Note: the PDK is modified. The flow below ran on IHP SG13G2 with a modified .lib file, in which the cells' delays, pin capacitances and power were randomly rescaled. The results are therefore not those of the original IHP SG13G2. The other PDK files (.lef, .gds, wire RC) are unchanged.

$ cat src/rtl/systolic_feeder.sv
// Systolic PE-chain feeder: FIFO-buffered sample words held for timing+1 clocks each, with slot/window strobes.
// Latency: a word pushed into an empty FIFO while IDLE reaches outputword two edges later; in RUN it waits for the next slot boundary.
// Backpressure: in_ready is low only while the FIFO is full; an empty FIFO at a slot start emits zero and sets underrun.

module systolic_feeder_fifo #(
    parameter int W     = 16,
    parameter int DEPTH = 8,
    parameter int AW    = 3
) (
    input  logic          clk30x,
    input  logic          reset_n,
    input  logic          push_vld,
    input  logic [W-1:0]  push_dat,
    output logic          push_rdy,
    input  logic          pop_vld,
    output logic [W-1:0]  pop_dat,
    output logic [AW:0]   level
);
    localparam logic [AW:0] FULL_LVL = (AW+1)'(DEPTH);

    logic [W-1:0]  mem [DEPTH];
    logic [AW-1:0] wr_ptr;
    logic [AW-1:0] rd_ptr;
    logic          do_push;
    logic          do_pop;

    assign push_rdy = (level != FULL_LVL);
    assign do_push  = push_vld && push_rdy;
    assign do_pop   = pop_vld && (level != '0);
    assign pop_dat  = mem[rd_ptr];

    always_ff @(posedge clk30x) begin
        if (do_push) begin
            mem[wr_ptr] <= push_dat;
        end
    end

    // Pointers are AW bits wide, so they wrap modulo DEPTH for free.
    always_ff @(posedge clk30x) begin
        if (!reset_n) begin
            wr_ptr <= '0;
            rd_ptr <= '0;
            level  <= '0;
        end else begin
            if (do_push) begin
                wr_ptr <= wr_ptr + 1'b1;
            end
            if (do_pop) begin
                rd_ptr <= rd_ptr + 1'b1;
            end
            if (do_push && !do_pop) begin
                level <= level + 1'b1;
            end else if (do_pop && !do_push) begin
                level <= level - 1'b1;
            end
        end
    end
endmodule

module systolic_feeder #(
    parameter int WORDLENGTH = 16,
    parameter int DEPTH      = 8,
    parameter int AW         = 3
) (
    input  logic                  clk30x,
    input  logic                  reset_n,
    input  logic [WORDLENGTH-1:0] in_word,
    input  logic                  in_valid,
    output logic                  in_ready,
    input  logic [31:0]           timing,
    output logic [WORDLENGTH-1:0] outputword,
    output logic                  pe_reset,
    output logic                  word_strobe,
    output logic [2:0]            word_index,
    output logic                  window_done,
    output logic                  underrun,
    output logic [AW:0]           fifo_level
);
    typedef enum logic [1:0] {
        IDLE  = 2'd0,
        PRIME = 2'd1,
        RUN   = 2'd2
    } state_t;

    state_t                state;
    logic [31:0]           cnt;
    logic [31:0]           tlat;
    logic [WORDLENGTH-1:0] head;
    logic                  fifo_empty;
    logic                  fifo_pop;
    logic                  slot_end;

    systolic_feeder_fifo #(
        .W     (WORDLENGTH),
        .DEPTH (DEPTH),
        .AW    (AW)
    ) u_fifo (
        .clk30x   (clk30x),
        .reset_n  (reset_n),
        .push_vld (in_valid),
        .push_dat (in_word),
        .push_rdy (in_ready),
        .pop_vld  (fifo_pop),
        .pop_dat  (head),
        .level    (fifo_level)
    );

    assign fifo_empty  = (fifo_level == '0);
    assign slot_end    = (state == RUN) && (cnt == tlat);
    assign fifo_pop    = ((state == PRIME) || slot_end) && !fifo_empty;
    assign window_done = slot_end && (word_index == 3'd7);

    // PRIME releases pe_reset one cycle before the first slot so the PE count steps -1 -> 0 in lock-step with cnt.
    always_ff @(posedge clk30x) begin
        if (!reset_n) begin
            state       <= IDLE;
            cnt         <= '0;
            tlat        <= '0;
            outputword  <= '0;
            pe_reset    <= 1'b1;
            word_strobe <= 1'b0;
            word_index  <= '0;
            underrun    <= 1'b0;
        end else begin
            word_strobe <= 1'b0;
            case (state)
                IDLE: begin
                    pe_reset   <= 1'b1;
                    outputword <= '0;
                    if (!fifo_empty) begin
                        state    <= PRIME;
                        pe_reset <= 1'b0;
                    end
                end
                PRIME: begin
                    state       <= RUN;
                    outputword  <= head;
                    word_strobe <= 1'b1;
                    word_index  <= '0;
                    tlat        <= timing;
                    cnt         <= '0;
                end
                RUN: begin
                    if (slot_end) begin
                        cnt         <= '0;
                        word_index  <= word_index + 1'b1;
                        tlat        <= timing;
                        word_strobe <= 1'b1;
                        if (!fifo_empty) begin
                            outputword <= head;
                        end else begin
                            // PEs free-run, so the slot still advances with a zero word.
                            outputword <= '0;
                            underrun   <= 1'b1;
                        end
                    end else begin
                        cnt <= cnt + 32'd1;
                    end
                end
                default: begin
                    state <= IDLE;
                end
            endcase
        end
    end
endmodule

$ cat config.mk
export PLATFORM = ihp-sg13g2
export DESIGN_NAME = systolic_feeder
export DESIGN_NICKNAME = d
export VERILOG_FILES = /design/src/rtl/systolic_feeder.sv
export SDC_FILE = /design/constraint.sdc
export NUM_CORES = 1
export LEC_CHECK = 0
export ABC_AREA = 1
export BUFFER_PORTS_ARGS = -buffer_cell sg13g2_buf_2
export CORE_ASPECT_RATIO = 1.1
export CORE_MARGIN = 18
export CORE_UTILIZATION = 40
export CTS_CLUSTER_SIZE = 7
export DETAILED_ROUTE_END_ITERATION = 8
export LIB_FILES = /design/modified/sg13g2_stdcell_typ_1p20V_25C.lib
export PLACE_DENSITY = 0.63
export SLEW_MARGIN = 20
export SYNTH_ARGS = -nofsm -noshare
export SYNTH_HDL_FRONTEND = slang
export SYNTH_SLANG_ARGS = --single-unit
$ cat constraint.sdc
create_clock -name clk30x -period 4 [get_ports clk30x]
set_clock_uncertainty 0.2 [all_clocks]
set_input_delay 0.6 -clock clk30x [delete_from_list [all_inputs] [get_ports clk30x]]
set_output_delay 0.6 -clock clk30x [all_outputs]
set_load 0.02 [all_outputs]
$ cat ihp-sg13g2_excerpts/config.mk
# Some lines of ihp-sg13g2/config.mk
# A value set with ?= is a default, which the design's own settings replace.
export DONT_USE_CELLS += \
sg13g2_lgcp_1 \
sg13g2_sighold \
sg13g2_slgcp_1 \
sg13g2_dfrbp_2
export IO_PLACER_V ?= Metal2
export IO_PLACER_H ?= Metal3
export CORE_MARGIN ?= 17.5
export PLACE_DENSITY ?= 0.65
export MIN_ROUTING_LAYER    ?= Metal2
export MAX_ROUTING_LAYER    ?= Metal5
$ cat ihp-sg13g2_excerpts/tech.lef
# Some lines of ihp-sg13g2/lef/sg13g2_tech.lef
LAYER Metal1
  TYPE ROUTING ;
  DIRECTION HORIZONTAL ;
  PITCH 0.42 ;
  WIDTH 0.16 ;
END Metal1
LAYER Metal2
  TYPE ROUTING ;
  DIRECTION VERTICAL ;
  PITCH 0.48 ;
  WIDTH 0.20 ;
END Metal2
LAYER Metal3
  TYPE ROUTING ;
  DIRECTION HORIZONTAL ;
  PITCH 0.42 ;
  WIDTH 0.20 ;
END Metal3
LAYER Metal4
  TYPE ROUTING ;
  DIRECTION VERTICAL ;
  PITCH 0.48 ;
  WIDTH 0.20 ;
END Metal4
LAYER Metal5
  TYPE ROUTING ;
  DIRECTION HORIZONTAL ;
  PITCH 0.42 ;
  WIDTH 0.20 ;
END Metal5
# Some lines of ihp-sg13g2/lef/sg13g2_stdcell.lef
SITE CoreSite
  CLASS CORE ;
  SIZE 0.48 BY 3.78 ;
END CoreSite
$ cat ihp-sg13g2_excerpts/setRC.tcl
# Some lines of ihp-sg13g2/setRC.tcl
# kohm/um and pF/um, for estimates until the routed wires are extracted.
set_layer_rc -layer Metal2 -resistance 2.53519E-03 -capacitance 1.69121E-04
set_layer_rc -layer Metal3 -resistance 1.54329E-03 -capacitance 1.82832E-04
set_layer_rc -layer Metal4 -resistance 6.31424E-04 -capacitance 1.66454E-04
set_layer_rc -layer Metal5 -resistance 6.84051E-04 -capacitance 8.57431E-05
set_wire_rc -signal -resistance 2.07259E-03 -capacitance 1.73072E-04
set_wire_rc -clock -resistance 2.48603E-03 -capacitance 1.44812E-04
$ cat ihp-sg13g2_excerpts/modified/cells.lib
/* modified .lib: these are not the original PDK's values */
/* Excerpt of the modified library that the flow read. Cells: for some kinds of gate, the type with
   the most total area after synthesis. Some cells of the worst setup path after synthesis are
   included. Some of that path's arcs have their delay table, with only the index points near the
   path's slews and loads. Further tables are examples, with their first few index points only.
   Everything else is left out. */
/* /design/modified/sg13g2_stdcell_typ_1p20V_25C.lib (modified) */
library (sg13g2_stdcell_typ_1p20V_25C) {
  delay_model : table_lookup;
  capacitive_load_unit (1,pf);
  leakage_power_unit : "1pW";
  time_unit : "1ns";
  voltage_unit : "1V";
  nom_voltage : 1.2;
  power_lut_template (POWER_7x7ds1) {
    variable_1 : input_transition_time;
    variable_2 : total_output_net_capacitance;
  }
  lu_table_template (TIMING_DELAY_7x7ds1) {
    variable_1 : input_net_transition;
    variable_2 : total_output_net_capacitance;
  }
  power_lut_template (passive_POWER_7x1ds1) {
    variable_1 : input_transition_time;
  }
  cell (sg13g2_a21oi_1) {
    area : 9.072;
    cell_leakage_power : 81.2787;
    pin (Y) {
      direction : "output";
      function : "!((A1*A2)+B1)";
      max_capacitance : 0.3;
      timing () {
        related_pin : "A1";
        timing_sense : negative_unate;
        timing_type : combinational;
        cell_rise (TIMING_DELAY_7x7ds1) {
          index_1 ("0.0186, 0.0966, 0.174");
          index_2 ("0.001, 0.0234");
          values ( \
            "0.0342444, 0.130453", \
            "0.0530329, 0.154148", \
            "0.0633177, 0.17407" \
          );
        }
      }
      internal_power () {
        related_pin : "B1";
        rise_power (POWER_7x7ds1) {
          index_1 ("0.0186, 0.0966, 0.174");
          index_2 ("0.001, 0.0234");
          values ( \
            "0.00123468, 0.00148102", \
            "0.00120195, 0.00134401", \
            "0.00128673, 0.00130186" \
          );
        }
      }
    }
    pin (A1) {
      direction : "input";
      capacitance : 0.0046113;
    }
    pin (A2) {
      direction : "input";
      capacitance : 0.00466572;
    }
    pin (B1) {
      direction : "input";
      capacitance : 0.00440378;
    }
  }
  cell (sg13g2_and4_1) {
    area : 14.5152;
    cell_leakage_power : 59.2445;
    pin (X) {
      direction : "output";
      function : "(A*B*C*D)";
      max_capacitance : 0.3;
      timing () {
        related_pin : "A";
        timing_sense : positive_unate;
        timing_type : combinational;
        cell_rise (TIMING_DELAY_7x7ds1) {
          index_1 ("0.0186, 0.0966, 0.174");
          index_2 ("0.001, 0.0234, 0.039");
          values ( \
            "0.121748, 0.210416, 0.259173", \
            "0.15393, 0.243332, 0.292003", \
            "0.180215, 0.270598, 0.319593" \
          );
        }
      }
    }
    pin (A) {
      direction : "input";
      capacitance : 0.00334138;
    }
    pin (B) {
      direction : "input";
      capacitance : 0.00351906;
    }
    pin (C) {
      direction : "input";
      capacitance : 0.00351258;
    }
    pin (D) {
      direction : "input";
      capacitance : 0.0035238;
    }
  }
  cell (sg13g2_buf_1) {
    area : 7.2576;
    cell_leakage_power : 47.4363;
    pin (X) {
      direction : "output";
      function : "A";
      max_capacitance : 0.3;
    }
    pin (A) {
      direction : "input";
      capacitance : 0.00248973;
    }
  }
  cell (sg13g2_buf_8) {
    area : 23.5872;
    pin (X) {
      direction : "output";
      function : "A";
      max_capacitance : 2.4;
      timing () {
        related_pin : "A";
        timing_sense : positive_unate;
        timing_type : combinational;
        cell_rise (TIMING_DELAY_7x7ds1) {
          index_1 ("0.0186, 0.0966, 0.174");
          index_2 ("0.001, 0.1872");
          values ( \
            "0.0413441, 0.0952461", \
            "0.0693221, 0.124094", \
            "0.0875242, 0.143749" \
          );
        }
      }
    }
    pin (A) {
      direction : "input";
      capacitance : 0.00942236;
    }
  }
  cell (sg13g2_dfrbpq_1) {
    area : 48.9888;
    cell_leakage_power : 250.153;
    pin (Q) {
      direction : "output";
      function : "IQ";
      max_capacitance : 0.3;
      timing () {
        related_pin : "CLK";
        timing_sense : non_unate;
        timing_type : rising_edge;
        cell_rise (TIMING_DELAY_7x7ds1) {
          index_1 ("0.0186, 0.0966");
          index_2 ("0.001, 0.0234");
          values ( \
            "0.12036, 0.170598", \
            "0.14929, 0.199971" \
          );
        }
      }
    }
    pin (CLK) {
      direction : "input";
      capacitance : 0.00337901;
      internal_power () {
        rise_power (passive_POWER_7x1ds1) {
          index_1 ("0.0186, 0.0966, 0.174");
          values ( \
            "0.00927931, 0.00895482, 0.008977" \
          );
        }
      }
    }
    pin (D) {
      direction : "input";
      capacitance : 0.00173194;
    }
    pin (RESET_B) {
      direction : "input";
      capacitance : 0.00620573;
    }
    ff (IQ,IQN) {
      clear : "RESET_B'";
      clocked_on : "CLK";
      next_state : "D";
    }
  }
  cell (sg13g2_inv_1) {
    area : 5.4432;
    cell_leakage_power : 36.5419;
    pin (Y) {
      direction : "output";
      function : "!(A)";
      max_capacitance : 0.3;
      timing () {
        related_pin : "A";
        timing_sense : negative_unate;
        timing_type : combinational;
        cell_rise (TIMING_DELAY_7x7ds1) {
          index_1 ("0.0186, 0.0966, 0.174");
          index_2 ("0.001, 0.0234");
          values ( \
            "0.0141896, 0.0585789", \
            "0.027485, 0.0878915", \
            "0.0341269, 0.111111" \
          );
        }
      }
    }
    pin (A) {
      direction : "input";
      capacitance : 0.00421515;
    }
  }
  cell (sg13g2_nand2_1) {
    area : 7.2576;
    cell_leakage_power : 60.9342;
    pin (Y) {
      direction : "output";
      function : "!(A*B)";
      max_capacitance : 0.3;
    }
    pin (A) {
      direction : "input";
      capacitance : 0.00415574;
    }
    pin (B) {
      direction : "input";
      capacitance : 0.00428849;
    }
  }
  cell (sg13g2_nand2_2) {
    area : 10.8864;
    pin (Y) {
      direction : "output";
      function : "!(A*B)";
      max_capacitance : 0.6;
      timing () {
        related_pin : "A";
        timing_sense : negative_unate;
        timing_type : combinational;
        cell_fall (TIMING_DELAY_7x7ds1) {
          index_1 ("0.0186, 0.0966, 0.174");
          index_2 ("0.001, 0.0468, 0.078");
          values ( \
            "0.02304, 0.106644, 0.161838", \
            "0.0403913, 0.141005, 0.196869", \
            "0.0501813, 0.17085, 0.230141" \
          );
        }
      }
      timing () {
        related_pin : "B";
        timing_sense : negative_unate;
        timing_type : combinational;
        cell_fall (TIMING_DELAY_7x7ds1) {
          index_1 ("0.0186, 0.0966, 0.174");
          index_2 ("0.001, 0.0468, 0.078");
          values ( \
            "0.027838, 0.110544, 0.165732", \
            "0.0476051, 0.141227, 0.19701", \
            "0.0587028, 0.167413, 0.225723" \
          );
        }
      }
    }
    pin (A) {
      direction : "input";
      capacitance : 0.00805193;
    }
    pin (B) {
      direction : "input";
      capacitance : 0.00822691;
    }
  }
  cell (sg13g2_nand3_1) {
    area : 9.072;
    pin (Y) {
      direction : "output";
      function : "!(A*B*C)";
      max_capacitance : 0.3;
      timing () {
        related_pin : "A";
        timing_sense : negative_unate;
        timing_type : combinational;
        cell_fall (TIMING_DELAY_7x7ds1) {
          index_1 ("0.0966, 0.174");
          index_2 ("0.001, 0.0234, 0.039");
          values ( \
            "0.0576191, 0.180177, 0.257859", \
            "0.0710756, 0.209433, 0.288652" \
          );
        }
      }
    }
    pin (A) {
      direction : "input";
      capacitance : 0.00414687;
    }
    pin (B) {
      direction : "input";
      capacitance : 0.00433367;
    }
    pin (C) {
      direction : "input";
      capacitance : 0.00429;
    }
  }
  cell (sg13g2_nor2_1) {
    area : 7.2576;
    cell_leakage_power : 29.0232;
    pin (Y) {
      direction : "output";
      function : "!(A+B)";
      max_capacitance : 0.3;
    }
    pin (A) {
      direction : "input";
      capacitance : 0.00407451;
    }
    pin (B) {
      direction : "input";
      capacitance : 0.00391154;
    }
  }
  cell (sg13g2_nor2b_1) {
    area : 9.072;
    pin (Y) {
      direction : "output";
      function : "!(A+!B_N)";
      max_capacitance : 0.3;
      timing () {
        related_pin : "A";
        timing_sense : negative_unate;
        timing_type : combinational;
        cell_rise (TIMING_DELAY_7x7ds1) {
          index_1 ("0.0186, 0.0966, 0.174");
          index_2 ("0.001, 0.0234, 0.039");
          values ( \
            "0.0257851, 0.122704, 0.188527", \
            "0.0425255, 0.148453, 0.214359", \
            "0.0515499, 0.172865, 0.239812" \
          );
        }
      }
    }
    pin (A) {
      direction : "input";
      capacitance : 0.00391746;
    }
    pin (B_N) {
      direction : "input";
      capacitance : 0.00303635;
    }
  }
  cell (sg13g2_nor3_2) {
    area : 16.3296;
    pin (Y) {
      direction : "output";
      function : "!(A+B+C)";
      max_capacitance : 0.6;
      timing () {
        related_pin : "C";
        timing_sense : negative_unate;
        timing_type : combinational;
        cell_rise (TIMING_DELAY_7x7ds1) {
          index_1 ("0.0186, 0.0966, 0.174, 0.3294, 0.6408");
          index_2 ("0.001, 0.0468");
          values ( \
            "0.0337975, 0.185074", \
            "0.050755, 0.206472", \
            "0.0611675, 0.228817", \
            "0.0754732, 0.27215", \
            "0.0961468, 0.343033" \
          );
        }
      }
    }
    pin (A) {
      direction : "input";
      capacitance : 0.00771798;
    }
    pin (B) {
      direction : "input";
      capacitance : 0.00770741;
    }
    pin (C) {
      direction : "input";
      capacitance : 0.00746628;
    }
  }
  cell (sg13g2_o21ai_1) {
    area : 9.072;
    cell_leakage_power : 50.656;
    pin (Y) {
      direction : "output";
      function : "!((A1+A2)*B1)";
      max_capacitance : 0.3;
      timing () {
        related_pin : "A1";
        timing_sense : negative_unate;
        timing_type : combinational;
        cell_rise (TIMING_DELAY_7x7ds1) {
          index_1 ("0.0186, 0.0966, 0.174");
          index_2 ("0.001, 0.0234, 0.039");
          values ( \
            "0.0454522, 0.152066, 0.225069", \
            "0.0648368, 0.174102, 0.247297", \
            "0.0774411, 0.19296, 0.266423" \
          );
        }
      }
      internal_power () {
        related_pin : "B1";
        rise_power (POWER_7x7ds1) {
          index_1 ("0.0186, 0.0966");
          index_2 ("0.001, 0.0234, 0.039");
          values ( \
            "0.00122556, 0.00159721, 0.00159169", \
            "0.00111457, 0.0014264, 0.00145461" \
          );
        }
      }
    }
    pin (A1) {
      direction : "input";
      capacitance : 0.0043493;
    }
    pin (A2) {
      direction : "input";
      capacitance : 0.00430937;
    }
    pin (B1) {
      direction : "input";
      capacitance : 0.00414042;
    }
  }
  cell (sg13g2_tiehi) {
    area : 7.2576;
    cell_leakage_power : 24.9684;
    pin (L_HI) {
      direction : "output";
      function : "1";
    }
  }
  cell (sg13g2_xnor2_1) {
    area : 14.5152;
    cell_leakage_power : 140.232;
    pin (Y) {
      direction : "output";
      function : "!(A^B)";
      max_capacitance : 0.3;
      timing () {
        related_pin : "A";
        timing_sense : non_unate;
        timing_type : combinational;
        cell_rise (TIMING_DELAY_7x7ds1) {
          index_1 ("0.0186, 0.0966");
          index_2 ("0.001, 0.0234");
          values ( \
            "0.0402531, 0.137947", \
            "0.060634, 0.161751" \
          );
        }
      }
    }
    pin (A) {
      direction : "input";
      capacitance : 0.00747698;
    }
    pin (B) {
      direction : "input";
      capacitance : 0.00676745;
    }
  }
}
# results with the modified .lib
== The excerpt's cells in the synthesized netlist ==
{| class="wikitable"
|+ Instances and area
! cell !! count !! area of all instances (um2)
|-
| dfrbpq_1 || 229 || 11218.4
|-
| a21oi_1 || 210 || 1905.1
|-
| o21ai_1 || 165 || 1496.9
|-
| nor2_1 || 205 || 1487.8
|-
| inv_1 || 166 || 903.6
|-
| nand2_1 || 120 || 870.9
|-
| buf_1 || 76 || 551.6
|-
| nand3_1 || 28 || 254.0
|-
| xnor2_1 || 16 || 232.2
|-
| nor2b_1 || 17 || 154.2
|-
| nor3_2 || 7 || 114.3
|-
| buf_8 || 2 || 47.2
|-
| nand2_2 || 2 || 21.8
|-
| and4_1 || 1 || 14.5
|-
| tiehi || 1 || 7.3
|-
| types not in the excerpt (13) || 108 || 1207.3
|-
| all cells || 1353 || 20487.1
|}

== Worst setup path after synthesis, arc by arc ==
OpenSTA, ideal clock, no wires.

* Path kind: reg2reg
* Clock arrival at the launching flip-flop: 0.0000 ns

{| class="wikitable"
|+ Arc by arc
! cell !! arc !! edges !! slew at the input (ns) !! load (pF) !! arc delay (ns) !! arrival at the output (ns)
|-
| dfrbpq_1 || CLK -> Q || rise -> rise || 0.0000 || 0.0096 || 0.1327 || 0.1327
|-
| buf_8 || A -> X || rise -> rise || 0.0386 || 0.0360 || 0.0587 || 0.1914
|-
| nand2_2 || B -> Y || rise -> fall || 0.0238 || 0.0181 || 0.0603 || 0.2517
|-
| nor3_2 || C -> Y || fall -> rise || 0.0617 || 0.0196 || 0.1056 || 0.3573
|-
| nand3_1 || A -> Y || rise -> fall || 0.1173 || 0.0208 || 0.1732 || 0.5305
|-
| nor3_2 || C -> Y || fall -> rise || 0.1640 || 0.0196 || 0.1273 || 0.6578
|-
| nand3_1 || A -> Y || rise -> fall || 0.1260 || 0.0240 || 0.1942 || 0.8520
|-
| nor3_2 || C -> Y || fall -> rise || 0.1848 || 0.0165 || 0.1194 || 0.9714
|-
| nand3_1 || A -> Y || rise -> fall || 0.1151 || 0.0225 || 0.1820 || 1.1534
|-
| nor3_2 || C -> Y || fall -> rise || 0.1741 || 0.0165 || 0.1178 || 1.2711
|-
| nand3_1 || A -> Y || rise -> fall || 0.1140 || 0.0240 || 0.1896 || 1.4608
|-
| nor3_2 || C -> Y || fall -> rise || 0.1832 || 0.0197 || 0.1313 || 1.5921
|-
| nand3_1 || A -> Y || rise -> fall || 0.1284 || 0.0201 || 0.1734 || 1.7655
|-
| nor3_2 || C -> Y || fall -> rise || 0.1615 || 0.0174 || 0.1190 || 1.8845
|-
| nand2_2 || A -> Y || rise -> fall || 0.1169 || 0.0228 || 0.0933 || 1.9778
|-
| nor3_2 || C -> Y || fall -> rise || 0.0765 || 0.0084 || 0.0715 || 2.0494
|-
| nor2b_1 || A -> Y || rise -> fall || 0.0707 || 0.0074 || 0.0406 || 2.0899
|-
| nor2b_2 || A -> Y || fall -> rise || 0.0290 || 0.0080 || 0.0399 || 2.1298
|-
| nor2b_1 || A -> Y || rise -> fall || 0.0383 || 0.0038 || 0.0252 || 2.1550
|-
| nor2b_1 || A -> Y || fall -> rise || 0.0195 || 0.0040 || 0.0390 || 2.1940
|-
| nor2b_1 || A -> Y || rise -> fall || 0.0382 || 0.0017 || 0.0212 || 2.2153
|}

* Data arrival time: 2.2153 ns
* Data required time: 3.7104 ns
* Path slack: 1.4951 ns

# results with the modified .lib
==> results.txt <==
Synth Register Bits: 229
share of the synthesized area in the top cell type: 54.8%
Routed WL: 40.3 mm
synth unique cells: 28
Most Crowded Layer GR: Metal2
largest fanout on the critical path: 6
status: complete, no violations
starting DRC count in detailed routing: 624
grt Metal2 use: 19.5%
post-CTS sizing: 0
Die Ht: 273 um
Final Max Tran Viols: 0
VDD IR-drop max: 6.24 mV
Hold Crit Class: reg2reg
Syn Inst Count: 1353
fmax: 0.332 GHz
Remaining Overflow, GRT: 0
first-pass GRT wire length: 63.3 mm
worst hold stages: 2
largest net degree at the start of global routing: 9
hold path start: u_fifo.mem[6][3]
min Tclk post-route: 3.01 ns
worst path required time: 3.93 ns
final net count: 1773
Crit Reg-Reg Endpoint: cnt[29]
CP endpoint kind: flip-flop
Final Power: 6.43 mW
Tightest Pin Transition: 0.332 ns
Max-Cap Viols: 0
Yosys warning count: 1
setup tns final: 0 ns
Total GRT Usage: 7.75%
chip width: 252 um
initial antenna violation count: 0
cts bufs inserted: 42
placed cells: 1678
Fill cells: 2978
tap cell count: 0
Placer Congestion: 0.449
hpwl dp: 31.0 mm
Non-Filler Instances: 1728
core area: 50500 um2
Area growth, synth to finish: 21.8%
root buffer cell: buf_8
clock buffer depth: 3
Metal4 Use GR: 0.0566%
number of diodes: 0
# DRC: 0
RSZ-0062 raised after global routing: false
fin crit share: 75.3%
Synth area leader: dfrbpq_1
Slew headroom: 86.8%
worst-skew pair later-pin latency: 0.22 ns
CTS Sinks: 229
WP data arrival: 2.94 ns
pwr dens: 258 nW/um2
PortBufs: 78
max-fanout violation count: 0
Pleak: 759 nW
share of cells above drive strength 1: 8.04%
CTS tree: built
r2r startpoint: cnt[1]
Seq/Total Area, Yosys: 54.8%
Hold Worst Slack: 0.0258 ns
vias in the first global route: 9852
Final ANT Viol Nets: 0
clk slew on worst S/H paths: 0.02 ns
cells on worst reg2reg path: 18
Setup Crit Path Kind: reg2reg
GR Util Metal3: 12.2%
DR vias/cell: 5.65
htree depth: 3
synth cell count leaders: 229 x dfrbpq_1, 210 x a21oi_1, 205 x nor2_1, 166 x inv_1, 165 x o21ai_1
first-pass iteration count of the detailed router: 7
Hold Path End: u_fifo.mem[6][3]
mapped cell area: 20500 um2
Rows: 62
most frequent cell after synthesis: dfrbpq_1
Area contributors post-synth: dfrbpq_1 55%, a21oi_1 9.3%, o21ai_1 7.3%, nor2_1 7.3%, inv_1 4.4%
Final Hold Viols: 0
via count: 9766
full die area: 68800 um2
Syn Area/Cell: 15.1 um2
Hold-fix buffers, CTS: 0
Most used DFF post-synth: dfrbpq_1
IO Pins: 79
drt wl/cell: 23.3 um
startpoint type of the worst setup path: flip-flop
final setup fails: 0
Initial Util: 40.6%
number of post-CTS setup repair buffers: 0
FF-to-FF setup slack: 0.99 ns
## report_power, final
part           internal (mW)  total, mW  switching, mW
sequential              3.09       3.28          0.193
combinational          0.280       1.08          0.797
clock                   1.25       2.07          0.826
## through the flow
step           area, um2  utilization, %  setup slack (ns)
6_report           25000            49.4             0.987
3_5_place_dp       22900            45.4              1.05
5_1_grt            25000            49.4             0.742
2_1_floorplan      22100               -              1.50
3_3_place_gp       22900            45.4              1.20
4_1_cts            25000            49.4              1.04
## critical path, cell delays in order, from the launching register on
cell and delay [ns]:
dfrbpq_1 0.21, nand2_2 0.10, nor3_2 0.13, nand3_1 0.22
nor3_2 0.15, nand3_1 0.22, nor3_2 0.14, nand3_1 0.23
nor3_2 0.14, nand3_1 0.24, nor3_2 0.15, nand3_1 0.23
nor3_2 0.16, nand2_2 0.12, nor2b_1 0.09, nor2_1 0.04
nor3_1 0.07, a21oi_1 0.04, nor2_1 0.05
## area by class of cell
cell class	count	area [um2]	share of cell area [%]
sequential	229	11200	45.0
clock buffer	49	2030	8.12
multi-input combinational	873	7680	30.8
inverter	167	911	3.65
tie	229	1660	6.66
timing repair buffer	180	1450	5.80
clock inverter	1	7.26	0.0291
## placed cells by master (no fill, tap or decap), types with 2 or more instances in the layout
| cell type | Yosys | final |
|---|---|---|
| nand2b_1 | 2 | 2 |
| dfrbpq_1 | 229 | 229 |
| xor2_1 | 7 | 7 |
| nor2_1 | 205 | 205 |
| nand3_1 | 28 | 28 |
| nand3b_1 | 14 | 14 |
| nand2_1 | 120 | 120 |
| a221oi_1 | 4 | 4 |
| buf_1 | 76 | 102 |
| buf_16 | 0 | 40 |
| buf_2 | 0 | 78 |
| nand4_1 | 10 | 10 |
| nand2_2 | 2 | 2 |
| inv_2 | 1 | 2 |
| xnor2_1 | 16 | 16 |
| buf_8 | 2 | 9 |
| nor3_1 | 24 | 24 |
| nor3_2 | 7 | 7 |
| o21ai_1 | 165 | 165 |
| a22oi_1 | 30 | 30 |
| a21oi_1 | 210 | 210 |
| nor4_1 | 9 | 9 |
| inv_1 | 166 | 166 |
| tiehi | 1 | 229 |
| nor2b_1 | 17 | 17 |
## registers in the layout, summed over array words and instances (netlist names), named ones only
signal	cells
tlat	32
u_fifo.level	4
u_fifo.wr_ptr	3
word_index	3
outputword	16
state	2
cnt	32
word_strobe	1
underrun	1
u_fifo.rd_ptr	3
u_fifo.mem	128
pe_reset	1
## worst max-delay path by stage
stage / startpoint / to / slack, ns / cells after the start
2_1_floorplan: cnt[1] / cnt[31] / 1.50 / 20
3_3_place_gp: cnt[1] / cnt[28] / 1.20 / 18
3_5_place_dp: cnt[1] / cnt[29] / 1.05 / 18
4_1_cts: cnt[1] / cnt[29] / 1.04 / 18
5_1_grt: cnt[1] / cnt[29] / 0.74 / 18
6_report: cnt[1] / cnt[29] / 0.99 / 18
## logic make-up (layout without fill, tap and decap cells)
| kind of cell | Yosys count | in the layout | synth area share, % |
|---|---|---|---|
| buffers and inverters | 250 | 397 | 7.72 |
| and+or+nand+nor | 441 | 441 | 17.4 |
| other | 1 | 229 | 0.0354 |
| AOI/OAI and AO/OA | 409 | 409 | 18.5 |
| DFF | 229 | 229 | 54.8 |
| xor gates and xnor gates | 23 | 23 | 1.63 |
## per-layer routing
metal	vias up	share of wire [%]	wire [um]
Metal2	4406	54	21800
Metal3	194	43	17300
Metal4	3	2.7	1100
Metal1	5163	-	-
Metal5	-	0.10	41
No activity file was read; power rests on OpenSTA's default activity.
